## src/rtl/transpose_writer_if.sv

```systemverilog
// Bundle of the column stream and the memory row-write port seen by
// transpose_writer. The slave modport is the writer's own view; the master
// modport is the surrounding logic (column producer plus memory).
interface transpose_writer_if #(
  parameter int SIZE        = 4,
  parameter int PIXEL_WIDTH = 1
);

  logic [SIZE*PIXEL_WIDTH-1:0] col_pixels;
  logic                        col_valid;
  logic                        col_ready;
  logic [SIZE-1:0]             lane_mask;
  logic [SIZE*PIXEL_WIDTH-1:0] mem_data;
  logic [SIZE-1:0]             mem_valid;
  logic                        mem_req;
  logic                        mem_ack;

  modport slave (
    input  col_pixels, col_valid, lane_mask, mem_ack,
    output col_ready, mem_data, mem_valid, mem_req
  );

  modport master (
    output col_pixels, col_valid, lane_mask, mem_ack,
    input  col_ready, mem_data, mem_valid, mem_req
  );

endinterface

```

## src/rtl/transpose_writer.sv

```systemverilog
// transpose_writer: collects SIZE columns into one of two ping-pong banks,
// then replays the bank one row per memory beat, scattering the row pixels
// onto the lanes picked by lane_mask (k-th set lane gets row pixel k).
// Optional macro TRANSPOSE_WRITER_FLUSH_EN adds a flush input that closes a
// partially filled bank; columns beyond the stored count read back as 0.
module transpose_writer #(
  parameter int SIZE        = 4,
  parameter int PIXEL_WIDTH = 1
) (
  input  logic               clk,
  input  logic               rst_n,
`ifdef TRANSPOSE_WRITER_FLUSH_EN
  input  logic               flush,
`endif
  transpose_writer_if.slave  bus
);

  localparam int              PW   = PIXEL_WIDTH;
  localparam int              CW   = (SIZE > 1) ? $clog2(SIZE) : 1;
  localparam logic [CW-1:0]   LAST = CW'(SIZE - 1);

  // tb_mem[bank][row][col]; contents are deliberately left unreset
  logic [PW-1:0]      tb_mem [2][SIZE][SIZE];

  logic               wr_bank;
  logic [CW-1:0]      wr_col;
  logic               rd_bank;
  logic [CW-1:0]      rd_row;
  logic [1:0]         full;

  logic               accept;
  logic               close_bank;
  logic               beat_done;
  logic [SIZE*PW-1:0] row_word;

`ifdef TRANSPOSE_WRITER_FLUSH_EN
  logic [CW:0]        col_cnt [2];
  logic [CW:0]        col_count_next;
`endif

  assign bus.col_ready = ~full[wr_bank];
  assign bus.mem_req   = full[rd_bank];
  assign bus.mem_valid = bus.lane_mask & {SIZE{bus.mem_req}};
  assign accept        = bus.col_valid & bus.col_ready;
  assign beat_done     = bus.mem_req & bus.mem_ack;

`ifdef TRANSPOSE_WRITER_FLUSH_EN
  // a flush on the same edge as an accept counts that column before closing
  assign col_count_next = {1'b0, wr_col} + (CW+1)'(accept);
  assign close_bank     = (accept && (wr_col == LAST)) ||
                          (flush && (col_count_next != '0));
`else
  assign close_bank     = accept && (wr_col == LAST);
`endif

  // column write into the bank being filled
  always_ff @(posedge clk) begin
    if (rst_n && accept) begin
      for (int r = 0; r < SIZE; r++) begin
        tb_mem[wr_bank][r][wr_col] <= bus.col_pixels[r*PW +: PW];
      end
    end
  end

  // bank/row bookkeeping; write close and read free touch different banks
  always_ff @(posedge clk) begin
    if (!rst_n) begin
      wr_bank <= 1'b0;
      wr_col  <= '0;
      rd_bank <= 1'b0;
      rd_row  <= '0;
      full    <= '0;
`ifdef TRANSPOSE_WRITER_FLUSH_EN
      col_cnt[0] <= '0;
      col_cnt[1] <= '0;
`endif
    end else begin
      if (close_bank) begin
        wr_col        <= '0;
        full[wr_bank] <= 1'b1;
        wr_bank       <= ~wr_bank;
`ifdef TRANSPOSE_WRITER_FLUSH_EN
        col_cnt[wr_bank] <= col_count_next;
`endif
      end else if (accept) begin
        wr_col <= wr_col + 1'b1;
      end

      if (beat_done) begin
        if (rd_row == LAST) begin
          rd_row        <= '0;
          full[rd_bank] <= 1'b0;
          rd_bank       <= ~rd_bank;
        end else begin
          rd_row <= rd_row + 1'b1;
        end
      end
    end
  end

  // current row of the read bank, with unwritten (flushed-off) columns as 0
  always_comb begin
    row_word = '0;
    for (int c = 0; c < SIZE; c++) begin
`ifdef TRANSPOSE_WRITER_FLUSH_EN
      if (c < int'(col_cnt[rd_bank]))
`endif
        row_word[c*PW +: PW] = tb_mem[rd_bank][rd_row][c];
    end
  end

  // lane expansion: the k-th set lane of lane_mask carries row pixel k
  always_comb begin
    int k;
    bus.mem_data = '0;
    k = 0;
    for (int l = 0; l < SIZE; l++) begin
      if (bus.lane_mask[l]) begin
        bus.mem_data[l*PW +: PW] = row_word[k*PW +: PW];
        k = k + 1;
      end
    end
    if (!bus.mem_req) begin
      bus.mem_data = '0;
    end
  end

endmodule

```

## src/flat_wrapper.sv

```systemverilog
// flat-port wrapper written by rule: the top's interface ports become plain ports
module transpose_writer_flat 
#(
  parameter int SIZE        = 4,
  parameter int PIXEL_WIDTH = 1
)
  (clk, rst_n, bus_col_pixels, bus_col_valid, bus_lane_mask, bus_mem_ack, bus_col_ready, bus_mem_data, bus_mem_valid, bus_mem_req);
  transpose_writer_if #(.SIZE(SIZE), .PIXEL_WIDTH(PIXEL_WIDTH)) bus_i ();
  input  logic clk;
  input  logic rst_n;
  input wire logic [$bits(bus_i.col_pixels)-1:0] bus_col_pixels;
  input wire logic [$bits(bus_i.col_valid)-1:0] bus_col_valid;
  input wire logic [$bits(bus_i.lane_mask)-1:0] bus_lane_mask;
  input wire logic [$bits(bus_i.mem_ack)-1:0] bus_mem_ack;
  output wire logic [$bits(bus_i.col_ready)-1:0] bus_col_ready;
  output wire logic [$bits(bus_i.mem_data)-1:0] bus_mem_data;
  output wire logic [$bits(bus_i.mem_valid)-1:0] bus_mem_valid;
  output wire logic [$bits(bus_i.mem_req)-1:0] bus_mem_req;
  assign bus_i.col_pixels = bus_col_pixels;
  assign bus_i.col_valid = bus_col_valid;
  assign bus_i.lane_mask = bus_lane_mask;
  assign bus_i.mem_ack = bus_mem_ack;
  assign bus_col_ready = bus_i.col_ready;
  assign bus_mem_data = bus_i.mem_data;
  assign bus_mem_valid = bus_i.mem_valid;
  assign bus_mem_req = bus_i.mem_req;
  transpose_writer #(.SIZE(SIZE), .PIXEL_WIDTH(PIXEL_WIDTH)) u_core (.clk(clk), .rst_n(rst_n), .bus(bus_i));
endmodule
```

## config.mk

```make
export PLATFORM = ihp-sg13g2
export DESIGN_NAME = transpose_writer_flat
export DESIGN_NICKNAME = d
export VERILOG_FILES = /design/src/rtl/transpose_writer_if.sv /design/src/rtl/transpose_writer.sv /design/src/flat_wrapper.sv
export SDC_FILE = /design/constraint.sdc
export NUM_CORES = 1
export LEC_CHECK = 0
export BUFFER_PORTS_ARGS = -buffer_cell sg13g2_buf_2
export CORE_UTILIZATION = 43
export CTS_CLUSTER_SIZE = 6
export DETAILED_ROUTE_END_ITERATION = 8
export PLACE_DENSITY = 0.73
export SYNTH_ARGS = -nofsm -noshare
export SYNTH_HDL_FRONTEND = slang
export SYNTH_SLANG_ARGS = --single-unit
```

## constraint.sdc

```tcl
create_clock -name clk -period 1.25 [get_ports clk]
set_input_delay 0.125 -clock clk [delete_from_list [all_inputs] [get_ports clk]]
set_output_delay 0.125 -clock clk [all_outputs]
set_load 0.03 [all_outputs]
```

==> key figures, run 1 <==
Clock network
  • Clock-pin slew on the worst setup and hold paths: about 0.04 ns
  • TritonCTS clock tree: built
  • Clock Root Buffer: buf_4
  • Clock Path Buffers: 2
  • Clock sink total: a little over 40
  • H-tree lvl count: 3
  • Num CTS Buffers: 9
  • Post-CTS Hold Fix Bufs: 0
  • Worst skew pair latency: 0.23 ns

Synthesis
  • Top post-synthesis cells by area: dfrbpq_1 (52%), mux2_1 (23%), mux4_1 (4.0%)
  • Post-Synthesis Cells: 178
  • Top cells by count, synth: mux2_1 (48), dfrbpq_1 (41), and2_1 (14)
  • Cell taking the most area after synthesis: dfrbpq_1
  • Seq/Total Area, Yosys: between 50 and 60%
  • Library cells used by synthesis: 27
  • Yosys warning count: 1
  • Ys flop type: dfrbpq_1
  • Synthesized flop and latch total: 41
  • Yosys top cell area share: a little over half
  • Post-Syn Area: slightly below 4000 sq um
  • Avg Inst Size Synth: approximately 22 sq um
  • Most common cell in the netlist: mux2_1

Placement
  • Detailed Place HPWL: 4350 microns
  • DP Area: ~4300 sq um
  • GPL Wtd Cong: slightly above 0.5
  • Dpl cells: about 240
  • Port Buffers: 21
  • Dpl ws: around 0.041 ns

Floorplanning
  • Die width: between 100 and 150 microns
  • Die Ht: ~130 microns
  • Initial Util: a little under half
  • IO Count: 22
  • Rows: 24
  • Core Footprint: 8530 sq um
  • Total die area: ~17,000 sq um
  • Tap cells: 0

GRT
  • First-pass GRT wire length: a little over 9000 microns
  • Grt total ovfl: 0
  • Initial antenna violation count: 0
  • Vias in the first global route: around 1.5k
  • GRT Overall Usage: about 5%
  • Largest net degree at the start of global routing: 9

Cells and area
  • Post-Layout Cell Count: between 200 and 300
  • Share of cells above drive strength 1: between 10% and 20%
  • ANT cells: 0
  • Fin nets: between 200 and 300
  • Area grow syn2layout: 19.1%
  • Final instance area: between 4000 and 5000 sq um

Power and ir drop
  • Comb pwr share: between 10% and 20%
  • Sw Ratio: between 10% and 20%
  • Seq pwr share: around two thirds
  • Cell Int Power: around 2500 uW
  • Power density cells: between 600 and 700 nW/um^2
  • Clock share of power: ~20%
  • Worst vdd ir: between 3000 and 4000 uV
  • Switch Pwr: between 500 and 600 uW
  • Leak: 0.268 uW

Detailed routing
  • DRT iter0 DRCs: 73
  • Top sig layer: Metal4
  • DRT Metal2 WL: approximately 3300 microns
  • Antenna-violating nets left: 0
  • DRC errors left: 0
  • WL Metal4: 109 microns
  • Total wire length: 5860 microns
  • Via count: ~1.4k
  • Drt wl/cell: 22.5 microns
  • Routed length on Metal3: about 2500 microns
  • Drt pass-1 iters: 4
  • Via density: 5.53

Timing
  • Setup TNS: -0.501 ns
  • Tcrit/Tclk final: 111%
  • Final Setup Violations: 4
  • Final Hold Viols: 0
  • Max-fanout violation count: 0
  • Crit path time final: 1.39 ns
  • Worst setup margin: -0.141 ns
  • Worst-case clock skew: just under 0.007 ns
  • Max Fclk: ~0.7 GHz
  • Max-slew headroom: between 90% and 100%
  • RSZ-0062 raised after global routing: true
  • Slew Viols, Final: 0
  • Slew @ Worst Pin: between 0.2 and 0.25 ns

Setup path
  • WP data required: 1.12 ns
  • Critical path's largest stage delay: between 0.2 and 0.25 ns
  • Critical Path Fanout Max: 7
  • CP delay by family, top: multiplexers
  • Crit path cell chain: buf_8, mux2_1, mux4_1, buf_2, mux2_1, and2_1, buf_4
  • CP most frequent cell: mux2_1
  • CP max-delay cell: mux4_1
  • Crit path buffers/inverters: 3
  • Crit path DAT: between 1 and 1.5 ns
  • Crit path launch type: register
  • Crit end category: primary output
  • Critical path type: register to primary output

Flow run
  • Max_cap viols: 0

Run status
  • Violated checks: negative setup slack
  • Outcome: finished with violations

Hold path
  • Min-delay worst type: input port to register
## sequential cells by signal, indices dropped and copies added (netlist names), named ones only
| name | flops |
|---|---|
| u_core.wr_col | 2 |
| u_core.wr_bank | 1 |
| u_core.rd_bank | 1 |
| u_core.tb_mem | 32 |
| u_core.rd_row | 2 |
| u_core.full | 2 |
## final timing paths
kind                               startpoint                        endpoint  slack [ns]  depth (start not counted)
setup / recovery                     register                 bus_mem_data[1]       -0.14                          7
hold / removal                          rst_n   u_core.wr_col[0]$_SDFFE_PP0P_        0.08                          2
setup reg to reg  u_core.wr_bank$_SDFFE_PN0P_  u_core.tb_mem[1][10]$_DFFE_PP_        0.11                          5
hold reg to reg     u_core.full[0]$_SDFF_PN0_       u_core.full[0]$_SDFF_PN0_        0.31                          2
## area by class of cell
class	instances	area, sq um
Fill cell	471	3950
Sequential cell	41	2010
Multi-Input combinational cell	121	1720
Timing Repair Buffer	36	359
Tie cell	41	298
Clock buffer	9	131
Clock inverter	7	38.1
Inverter	5	27.2
## layout by cell type, fill, tap and decap left out, drive strengths merged
master	count
tiehi	41
and2	14
xnor2	5
dfrbpq	41
nand4	3
o21ai	7
inv	12
or4	1
a21oi	4
xor2	2
nor2b	6
mux2	49
mux4	4
nand2b	2
nor3	2
nor2	6
nand2	8
nand3	5
buf	45
and3	1
a22oi	2
## per-stage QoR
stage	util [%]	power, uW	hold WS, ns
2_1_floorplan	-	2380	0.254
3_3_place_gp	50.8	2460	0.301
3_5_place_dp	50.8	2470	0.309
4_1_cts	53.2	3070	0.0816
5_1_grt	53.8	3180	0.0685
6_report	53.8	3050	0.0844
## power by group through the flow
stage	Sequential, uW	Combinational, uW	Clock [uW]
floorplan	2090	288	0
global placement	2120	346	0
detailed placement	2120	350	0
CTS	2090	363	610
global route	2110	403	666
finish	2090	366	594
## cell families (layout without fill, tap and decap cells)
group           after synthesis  count (layout)  share of synthesized area (%)
other cells                   1              41                          0.188
buf+inv                      15              57                           3.06
flops                        41              41                           52.1
mux                          53              53                           27.1
compound gates               13              13                           3.15
xor+xnor                      7               7                           2.64
simple gates                 48              48                           11.7
## repair_timing
action | in CTS | in global routing
pin swaps | 3 | 1
resized for setup | 4 | 3
setup buffers | 3 | 2
setup endpoints to repair | 4 | 4
## layer usage
metal / track usage, % / vias up
Metal5: 0 / -
Metal4: 0 / 0
Metal3: 7.29 / 28
Metal2: 13.4 / 635
Metal1: - / 776
(Power assumes the default switching activity.)
==> inputs of run 2 (changes only) <==
- SETUP_SLACK_MARGIN: default -> 0.4
==> run 2 against run 1 <==
The flow still finishes with violations (negative setup slack); cell count is 7.7% higher; non-clock buffer count is 20 higher; global-route usage is 0.46 points higher; highest routed layer unchanged.
==> key figures, run 2 (synthesized netlist as in run 1, its figures left out) <==
Run status
  • Outcome: finished with violations (unchanged)
  • Violated checks: negative setup slack (unchanged)

Cells and area
  • Layout fillers: 443 (was 471)
  • Max reg flops: 32 (unchanged)
  • Fin nets: 287 (was 267)
  • Post-Layout Cell Count: 280 (was 260)
  • Area of the multi-input gates: 1780 sq um (was 1720 sq um)
  • Most frequent cells in the layout: mux2_1 (46), tiehi (41), dfrbpq_1 (34), buf_2 (22), buf_1 (18) (was mux2_1 (48), tiehi (41), dfrbpq_1 (39), buf_2 (20), and2_1 (14))
  • Reg area: 2020 sq um (was 2010 sq um)
  • Final Core Density: 58.0% (was 53.8%)
  • Biggest register: u_core.tb_mem (unchanged)
  • Area grow syn2layout: 28.5% (was 19.1%)
  • Share of cells above drive strength 1: 28.9% (was 16.9%)
  • ANT cells: 0 (unchanged)
  • Commonest non-fill, non-tap cell in the layout: mux2_1 (unchanged)

Placement
  • Detailed Place HPWL: 4340 microns (was 4350 microns)
  • GPL Wtd Cong: 0.503 (was 0.508)
  • Dpl ws: 0.0501 ns (was 0.0411 ns)
  • Dpl cells: 241 (was 239)
  • Port Buffers: 21 (unchanged)

Clock network
  • Clock Root Buffer: buf_4 (unchanged)
  • Num CTS Buffers: 9 (unchanged)
  • Worst skew pair latency: 0.23 ns (about the same)
  • Clock sink total: 41 (unchanged)
  • H-tree lvl count: 3 (unchanged)
  • Clock-pin slew on the worst setup and hold paths: 0.05 ns (was 0.04 ns)
  • Clock Path Buffers: 2 (unchanged)
  • TritonCTS clock tree: built (unchanged)

Setup path
  • R2R depth: 6 (was 5)
  • CP most frequent cell: buf_8 (was mux2_1)
  • Critical path's largest stage delay: 0.22 ns (was 0.23 ns)
  • Crit path DAT: 1.28 ns (was 1.27 ns)
  • Crit path launch type: register (unchanged)
  • WP data required: 1.12 ns (about the same)
  • Crit end category: primary output (unchanged)
  • Crit path cell chain: buf_8, buf_2, mux4_1, mux2_2, mux2_1, and2_2, buf_8 (was buf_8, mux2_1, mux4_1, buf_2, mux2_1, and2_1, buf_4)
  • CP delay by family, top: multiplexers (unchanged)
  • Critical Path Sink: bus_mem_data[1] (unchanged)
  • CP Depth: 7 (unchanged)
  • Critical path type: register to primary output (unchanged)
  • CP max-delay cell: mux4_1 (unchanged)
  • Crit path buffers/inverters: 3 (unchanged)
  • Worst reg2reg endpoint: u_core.wr_bank$_SDFFE_PN0P_ (was u_core.tb_mem[1][10]$_DFFE_PP_)
  • Worst r2r src: u_core.wr_bank$_SDFFE_PN0P_ (unchanged)
  • R2R setup slack: 0.15 ns (was 0.11 ns)
  • Critical Path Fanout Max: 6 (was 7)

Detailed routing
  • Drt pass-1 iters: 4 (unchanged)
  • Drt wl/cell: 22.7 microns (was 22.5 microns)
  • Via density: 5.39 (was 5.53)
  • Antenna-violating nets left: 0 (unchanged)
  • Total wire length: 6360 microns (was 5860 microns)
  • Via count: 1,510 (was 1,439)
  • DRT iter0 DRCs: 74 (was 73)
  • DRC errors left: 0 (unchanged)

Hold path
  • Min-delay worst type: input port to register (unchanged)

Floorplanning
  • Rows: 24 (unchanged)
  • Tap cells: 0 (unchanged)
  • Initial Util: 45.1% (unchanged)
  • Total die area: 16,800 sq um (unchanged)
  • Core Footprint: 8530 sq um (unchanged)
  • IO Count: 22 (unchanged)
  • Die Ht: 130 microns (unchanged)
  • Die width: 130 microns (unchanged)

Timing
  • Slew @ Worst Pin: 0.192 ns (was 0.232 ns)
  • Max Fclk: 0.712 GHz (was 0.719 GHz)
  • Final Hold Viols: 0 (unchanged)
  • Tcrit/Tclk final: 112% (was 111%)
  • Worst-case clock skew: 0.00318 ns (was 0.00683 ns)
  • Max-slew headroom: 92.4% (was 90.8%)
  • Worst setup margin: -0.155 ns (was -0.141 ns)
  • Crit path time final: 1.41 ns (was 1.39 ns)
  • Max-fanout violation count: 0 (unchanged)
  • Slew Viols, Final: 0 (unchanged)
  • Final Setup Violations: 4 (unchanged)
  • RSZ-0062 raised after global routing: true (unchanged)

Flow run
  • Max_cap viols: 0 (unchanged)

Power and ir drop
  • Worst vdd ir: 10,400 uV (was 3660 uV)
  • Power density cells: 623 nW/um^2 (was 665 nW/um^2)
  • Leak: 0.258 uW (was 0.268 uW)
  • Power Total: 3080 uW (was 3050 uW)

GRT
  • Initial antenna violation count: 0 (unchanged)
  • First-pass GRT wire length: 10,100 microns (was 9140 microns)
  • Largest net degree at the start of global routing: 9 (unchanged)
  • Vias in the first global route: 1,582 (was 1,472)
  • Grt total ovfl: 0 (unchanged)
  • GRT Overall Usage: 5.45% (was 4.98%)
==> run 2: changes by cell type in the layout (fill, tap and decap cells not counted), sizes merged <==
cell / before / now
buf: 45 / 65
==> run 2: worst min-delay path by stage <==
| stage | start | end | cells past startpoint |
|---|---|---|---|
| final | rst_n | u_core.wr_col[0]$_SDFFE_PP0P_ | 2 |
| after floorplan | bus_col_pixels[1] | u_core.tb_mem[1][11]$_DFFE_PP_ | 1 |
| after global routing | rst_n | u_core.wr_col[0]$_SDFFE_PP0P_ | 2 |
| after CTS | rst_n | u_core.wr_col[1]$_SDFFE_PP0P_ | 2 |
| after global placement | u_core.full[0]$_SDFF_PN0_ | u_core.full[0]$_SDFF_PN0_ | 2 |
| after detailed placement | u_core.full[1]$_SDFF_PN0_ | u_core.full[1]$_SDFF_PN0_ | 2 |
==> run 2: final cells by class <==
cell class / count / share of cell area, %
Timing Repair Buffer: 56 / 13.2
Clock inverter: 7 / 0.770
Tie cell: 41 / 6.01
Sequential cell: 41 / 40.8
Multi-Input combinational cell: 121 / 35.9
Inverter: 5 / 0.623
Clock buffer: 9 / 2.64
==> run 2: through the flow <==
step / hold slack, ns / TNS, ns / area [sq um]
floorplan: 0.254 / 0 / 4250
global placement: 0.292 / 0 / 4380
detailed placement: 0.294 / 0 / 4380
CTS: 0.0725 / -0.491 / 4860
global route: 0.0745 / -0.960 / 4950
finish: 0.0864 / -0.545 / 4950
==> run 2: where the power goes <==
group          total (uW)  switching [uW]  internal (uW)
Combinational         394             147            247
Clock                 594             312            281
Sequential           2100            67.5           2030
==> run 2: routing by layer <==
layer	vias to the layer above	wire, microns	share of wire (%)	global-route usage, %
Metal5	-	0	0	0
Metal4	0	121	1.9	0
Metal3	24	2580	41	7.77
Metal2	667	3660	58	15.0
Metal1	819	-	-	-
==> run 2: timing repair <==
| item | in CTS | in global routing |
|---|---|---|
| resized for setup | 41 | 6 |
| setup buffers | 16 | 7 |
| endpoints found under the setup margin | 49 | 51 |
| hold buffers | 0 | 0 |
| pin swaps | 13 | 5 |
==> inputs of run 3 (changes only) <==
- PLACE_DENSITY: 0.73 -> 0.59
==> run 3 against run 2 <==
The flow still finishes with violations (negative setup slack); largest power group unchanged; combinational power hardly changed; hold slack worse by 0.0043 ns; global-route usage is 0.14 points higher; setup slack got worse by 0.030 ns.
==> key figures, run 3 (synthesized netlist as in run 1, its figures left out) <==
GRT
  • Initial antenna violation count: 0 (unchanged)
  • First-pass GRT wire length: 10,400 microns (was 10,100 microns)
  • Largest net degree at the start of global routing: 9 (unchanged)
  • GRT Overall Usage: 5.58% (was 5.45%)
  • Grt total ovfl: 0 (unchanged)
  • Vias in the first global route: 1,597 (was 1,582)

Floorplanning
  • Die width: 130 microns (unchanged)
  • Initial Util: 45.1% (unchanged)
  • Core Footprint: 8530 sq um (unchanged)
  • IO Count: 22 (unchanged)
  • Total die area: 16,800 sq um (unchanged)
  • Tap cells: 0 (unchanged)
  • Rows: 24 (unchanged)
  • Die Ht: 130 microns (unchanged)

Clock network
  • TritonCTS clock tree: built (unchanged)
  • Clock Root Buffer: buf_4 (unchanged)
  • Worst skew pair latency: 0.23 ns (about the same)
  • Clock sink total: 41 (unchanged)
  • H-tree lvl count: 3 (unchanged)
  • Clock-pin slew on the worst setup and hold paths: 0.04 ns (was 0.05 ns)
  • Num CTS Buffers: 9 (unchanged)
  • Clock Path Buffers: 2 (unchanged)
  • Post-CTS Hold Fix Bufs: 0 (unchanged)

Timing
  • Worst setup margin: -0.185 ns (was -0.155 ns)
  • Final Hold Viols: 0 (unchanged)
  • Final Setup Violations: 4 (unchanged)
  • Max-slew headroom: 92.5% (was 92.4%)
  • Worst-case clock skew: 0.00308 ns (was 0.00318 ns)
  • RSZ-0062 raised after global routing: true (unchanged)
  • Slew @ Worst Pin: 0.188 ns (was 0.192 ns)
  • Hold WS: 0.0821 ns (was 0.0864 ns)
  • Crit path time final: 1.44 ns (was 1.41 ns)
  • Setup TNS: -0.652 ns (was -0.545 ns)
  • Max Fclk: 0.697 GHz (was 0.712 GHz)
  • Tcrit/Tclk final: 115% (was 112%)
  • Max-fanout violation count: 0 (unchanged)
  • Slew Viols, Final: 0 (unchanged)

Cells and area
  • Max reg flops: 32 (unchanged)
  • Most frequent cells in the layout: mux2_1 (47), tiehi (41), dfrbpq_1 (34), buf_2 (21), buf_1 (18) (was mux2_1 (46), tiehi (41), dfrbpq_1 (34), buf_2 (22), buf_1 (18))
  • ANT cells: 0 (unchanged)
  • Area grow syn2layout: 29.3% (was 28.5%)
  • Final Core Density: 58.3% (was 58.0%)
  • Biggest register: u_core.tb_mem (unchanged)
  • Share of cells above drive strength 1: 28.3% (was 28.9%)
  • Fin nets: 286 (was 287)
  • Commonest non-fill, non-tap cell in the layout: mux2_1 (unchanged)

Hold path
  • Min-delay worst type: input port to register (unchanged)

Setup path
  • Worst reg2reg endpoint: u_core.tb_mem[1][13]$_DFFE_PP_ (was u_core.wr_bank$_SDFFE_PN0P_)
  • CP most frequent cell: buf_8 (unchanged)
  • Critical Path Sink: bus_mem_data[3] (was bus_mem_data[1])
  • Crit path cell chain: buf_8, mux2_1, mux4_1, or4_1, nand3_1, a21oi_2, buf_8 (was buf_8, buf_2, mux4_1, mux2_2, mux2_1, and2_2, buf_8)
  • Critical Path Fanout Max: 5 (was 6)
  • CP delay by family, top: multiplexers (unchanged)
  • Crit end category: primary output (unchanged)
  • Crit path DAT: 1.31 ns (was 1.28 ns)
  • CP Depth: 7 (unchanged)
  • Crit path buffers/inverters: 2 (was 3)
  • R2R setup slack: 0.16 ns (was 0.15 ns)
  • R2R depth: 5 (was 6)
  • Worst r2r src: u_core.wr_bank$_SDFFE_PN0P_ (unchanged)
  • Crit path launch type: register (unchanged)
  • Critical path type: register to primary output (unchanged)
  • Critical path's largest stage delay: 0.25 ns (was 0.22 ns)
  • CP max-delay cell: mux4_1 (unchanged)
  • WP data required: 1.12 ns (about the same)

Detailed routing
  • Via count: 1,510 (unchanged)
  • Top sig layer: Metal4 (unchanged)
  • DRT iter0 DRCs: 107 (was 74)
  • DRT Metal2 WL: 3570 microns (was 3660 microns)
  • WL Metal4: 142 microns (was 121 microns)
  • Total wire length: 6640 microns (was 6360 microns)
  • Routed length on Metal3: 2930 microns (was 2580 microns)
  • Antenna-violating nets left: 0 (unchanged)
  • Via density: 5.41 (was 5.39)
  • Drt pass-1 iters: 4 (unchanged)
  • Drt wl/cell: 23.8 microns (was 22.7 microns)
  • DRC errors left: 0 (unchanged)

Run status
  • Outcome: finished with violations (unchanged)
  • Violated checks: negative setup slack (unchanged)

Placement
  • GPL Wtd Cong: 0.516 (was 0.503)
  • Detailed Place HPWL: 4820 microns (was 4340 microns)
  • Dpl ws: -0.0100 ns (was 0.0501 ns)
  • Port Buffers: 21 (unchanged)

Power and ir drop
  • Leak: 0.252 uW (was 0.258 uW)
  • Power Total: 3080 uW (about the same)
  • Power density cells: 619 nW/um^2 (was 623 nW/um^2)
  • Worst vdd ir: 4880 uV (was 10,400 uV)

Flow run
  • Max_cap viols: 0 (unchanged)
==> run 3: power breakdown <==
group	switching, uW	internal (uW)	total (uW)
clock	308	281	589
sequential	66.7	2030	2100
combinational	150	246	395
total	524	2560	3080
==> run 3: final cells by class <==
cell class              count  area (sq um)
multi-input cells         121          1780
tie cells                  41           298
inverters                   5          30.8
fillers                   463          3560
repair buffers             55           684
flip-flops and latches     41          2020
clock inverters             7          38.1
clock buffers               9           131
==> run 3: worst min-delay path by stage <==
stage	startpoint	to	cells past startpoint
final	rst_n	u_core.wr_col[1]$_SDFFE_PP0P_	2
after global routing	rst_n	u_core.wr_col[1]$_SDFFE_PP0P_	2
after CTS	rst_n	u_core.wr_col[1]$_SDFFE_PP0P_	2
after detailed placement	u_core.full[1]$_SDFF_PN0_	u_core.full[1]$_SDFF_PN0_	2
after global placement	u_core.full[0]$_SDFF_PN0_	u_core.full[0]$_SDFF_PN0_	2
after floorplan	bus_col_pixels[1]	u_core.tb_mem[1][11]$_DFFE_PP_	1
==> run 3: metrics by stage <==
stage	std cells	cell area, sq um
finish	279	4980
floorplan	218	4250
CTS	274	4870
global route	279	4980
detailed placement	241	4380
global placement	241	4380
==> run 3: timing repair <==
item                                    in CTS  in global routing
resized for setup                           38                 10
endpoints found under the setup margin      49                 51
pin swaps                                   13                  9
setup buffers                               17                  5
==> run 3: layer usage <==
metal   up-vias  track usage, %
Metal5        -               0
Metal4        0               0
Metal3       21            9.00
Metal2      676            13.9
Metal1      813               -
==> run 3: worst reg2reg max path, delay by kind of cell, from the launching register on <==
family,cells,stage delay [ns]
flops,1,0.19
buf+inv,1,0.15
mux,2,0.33
simple gates,2,0.30
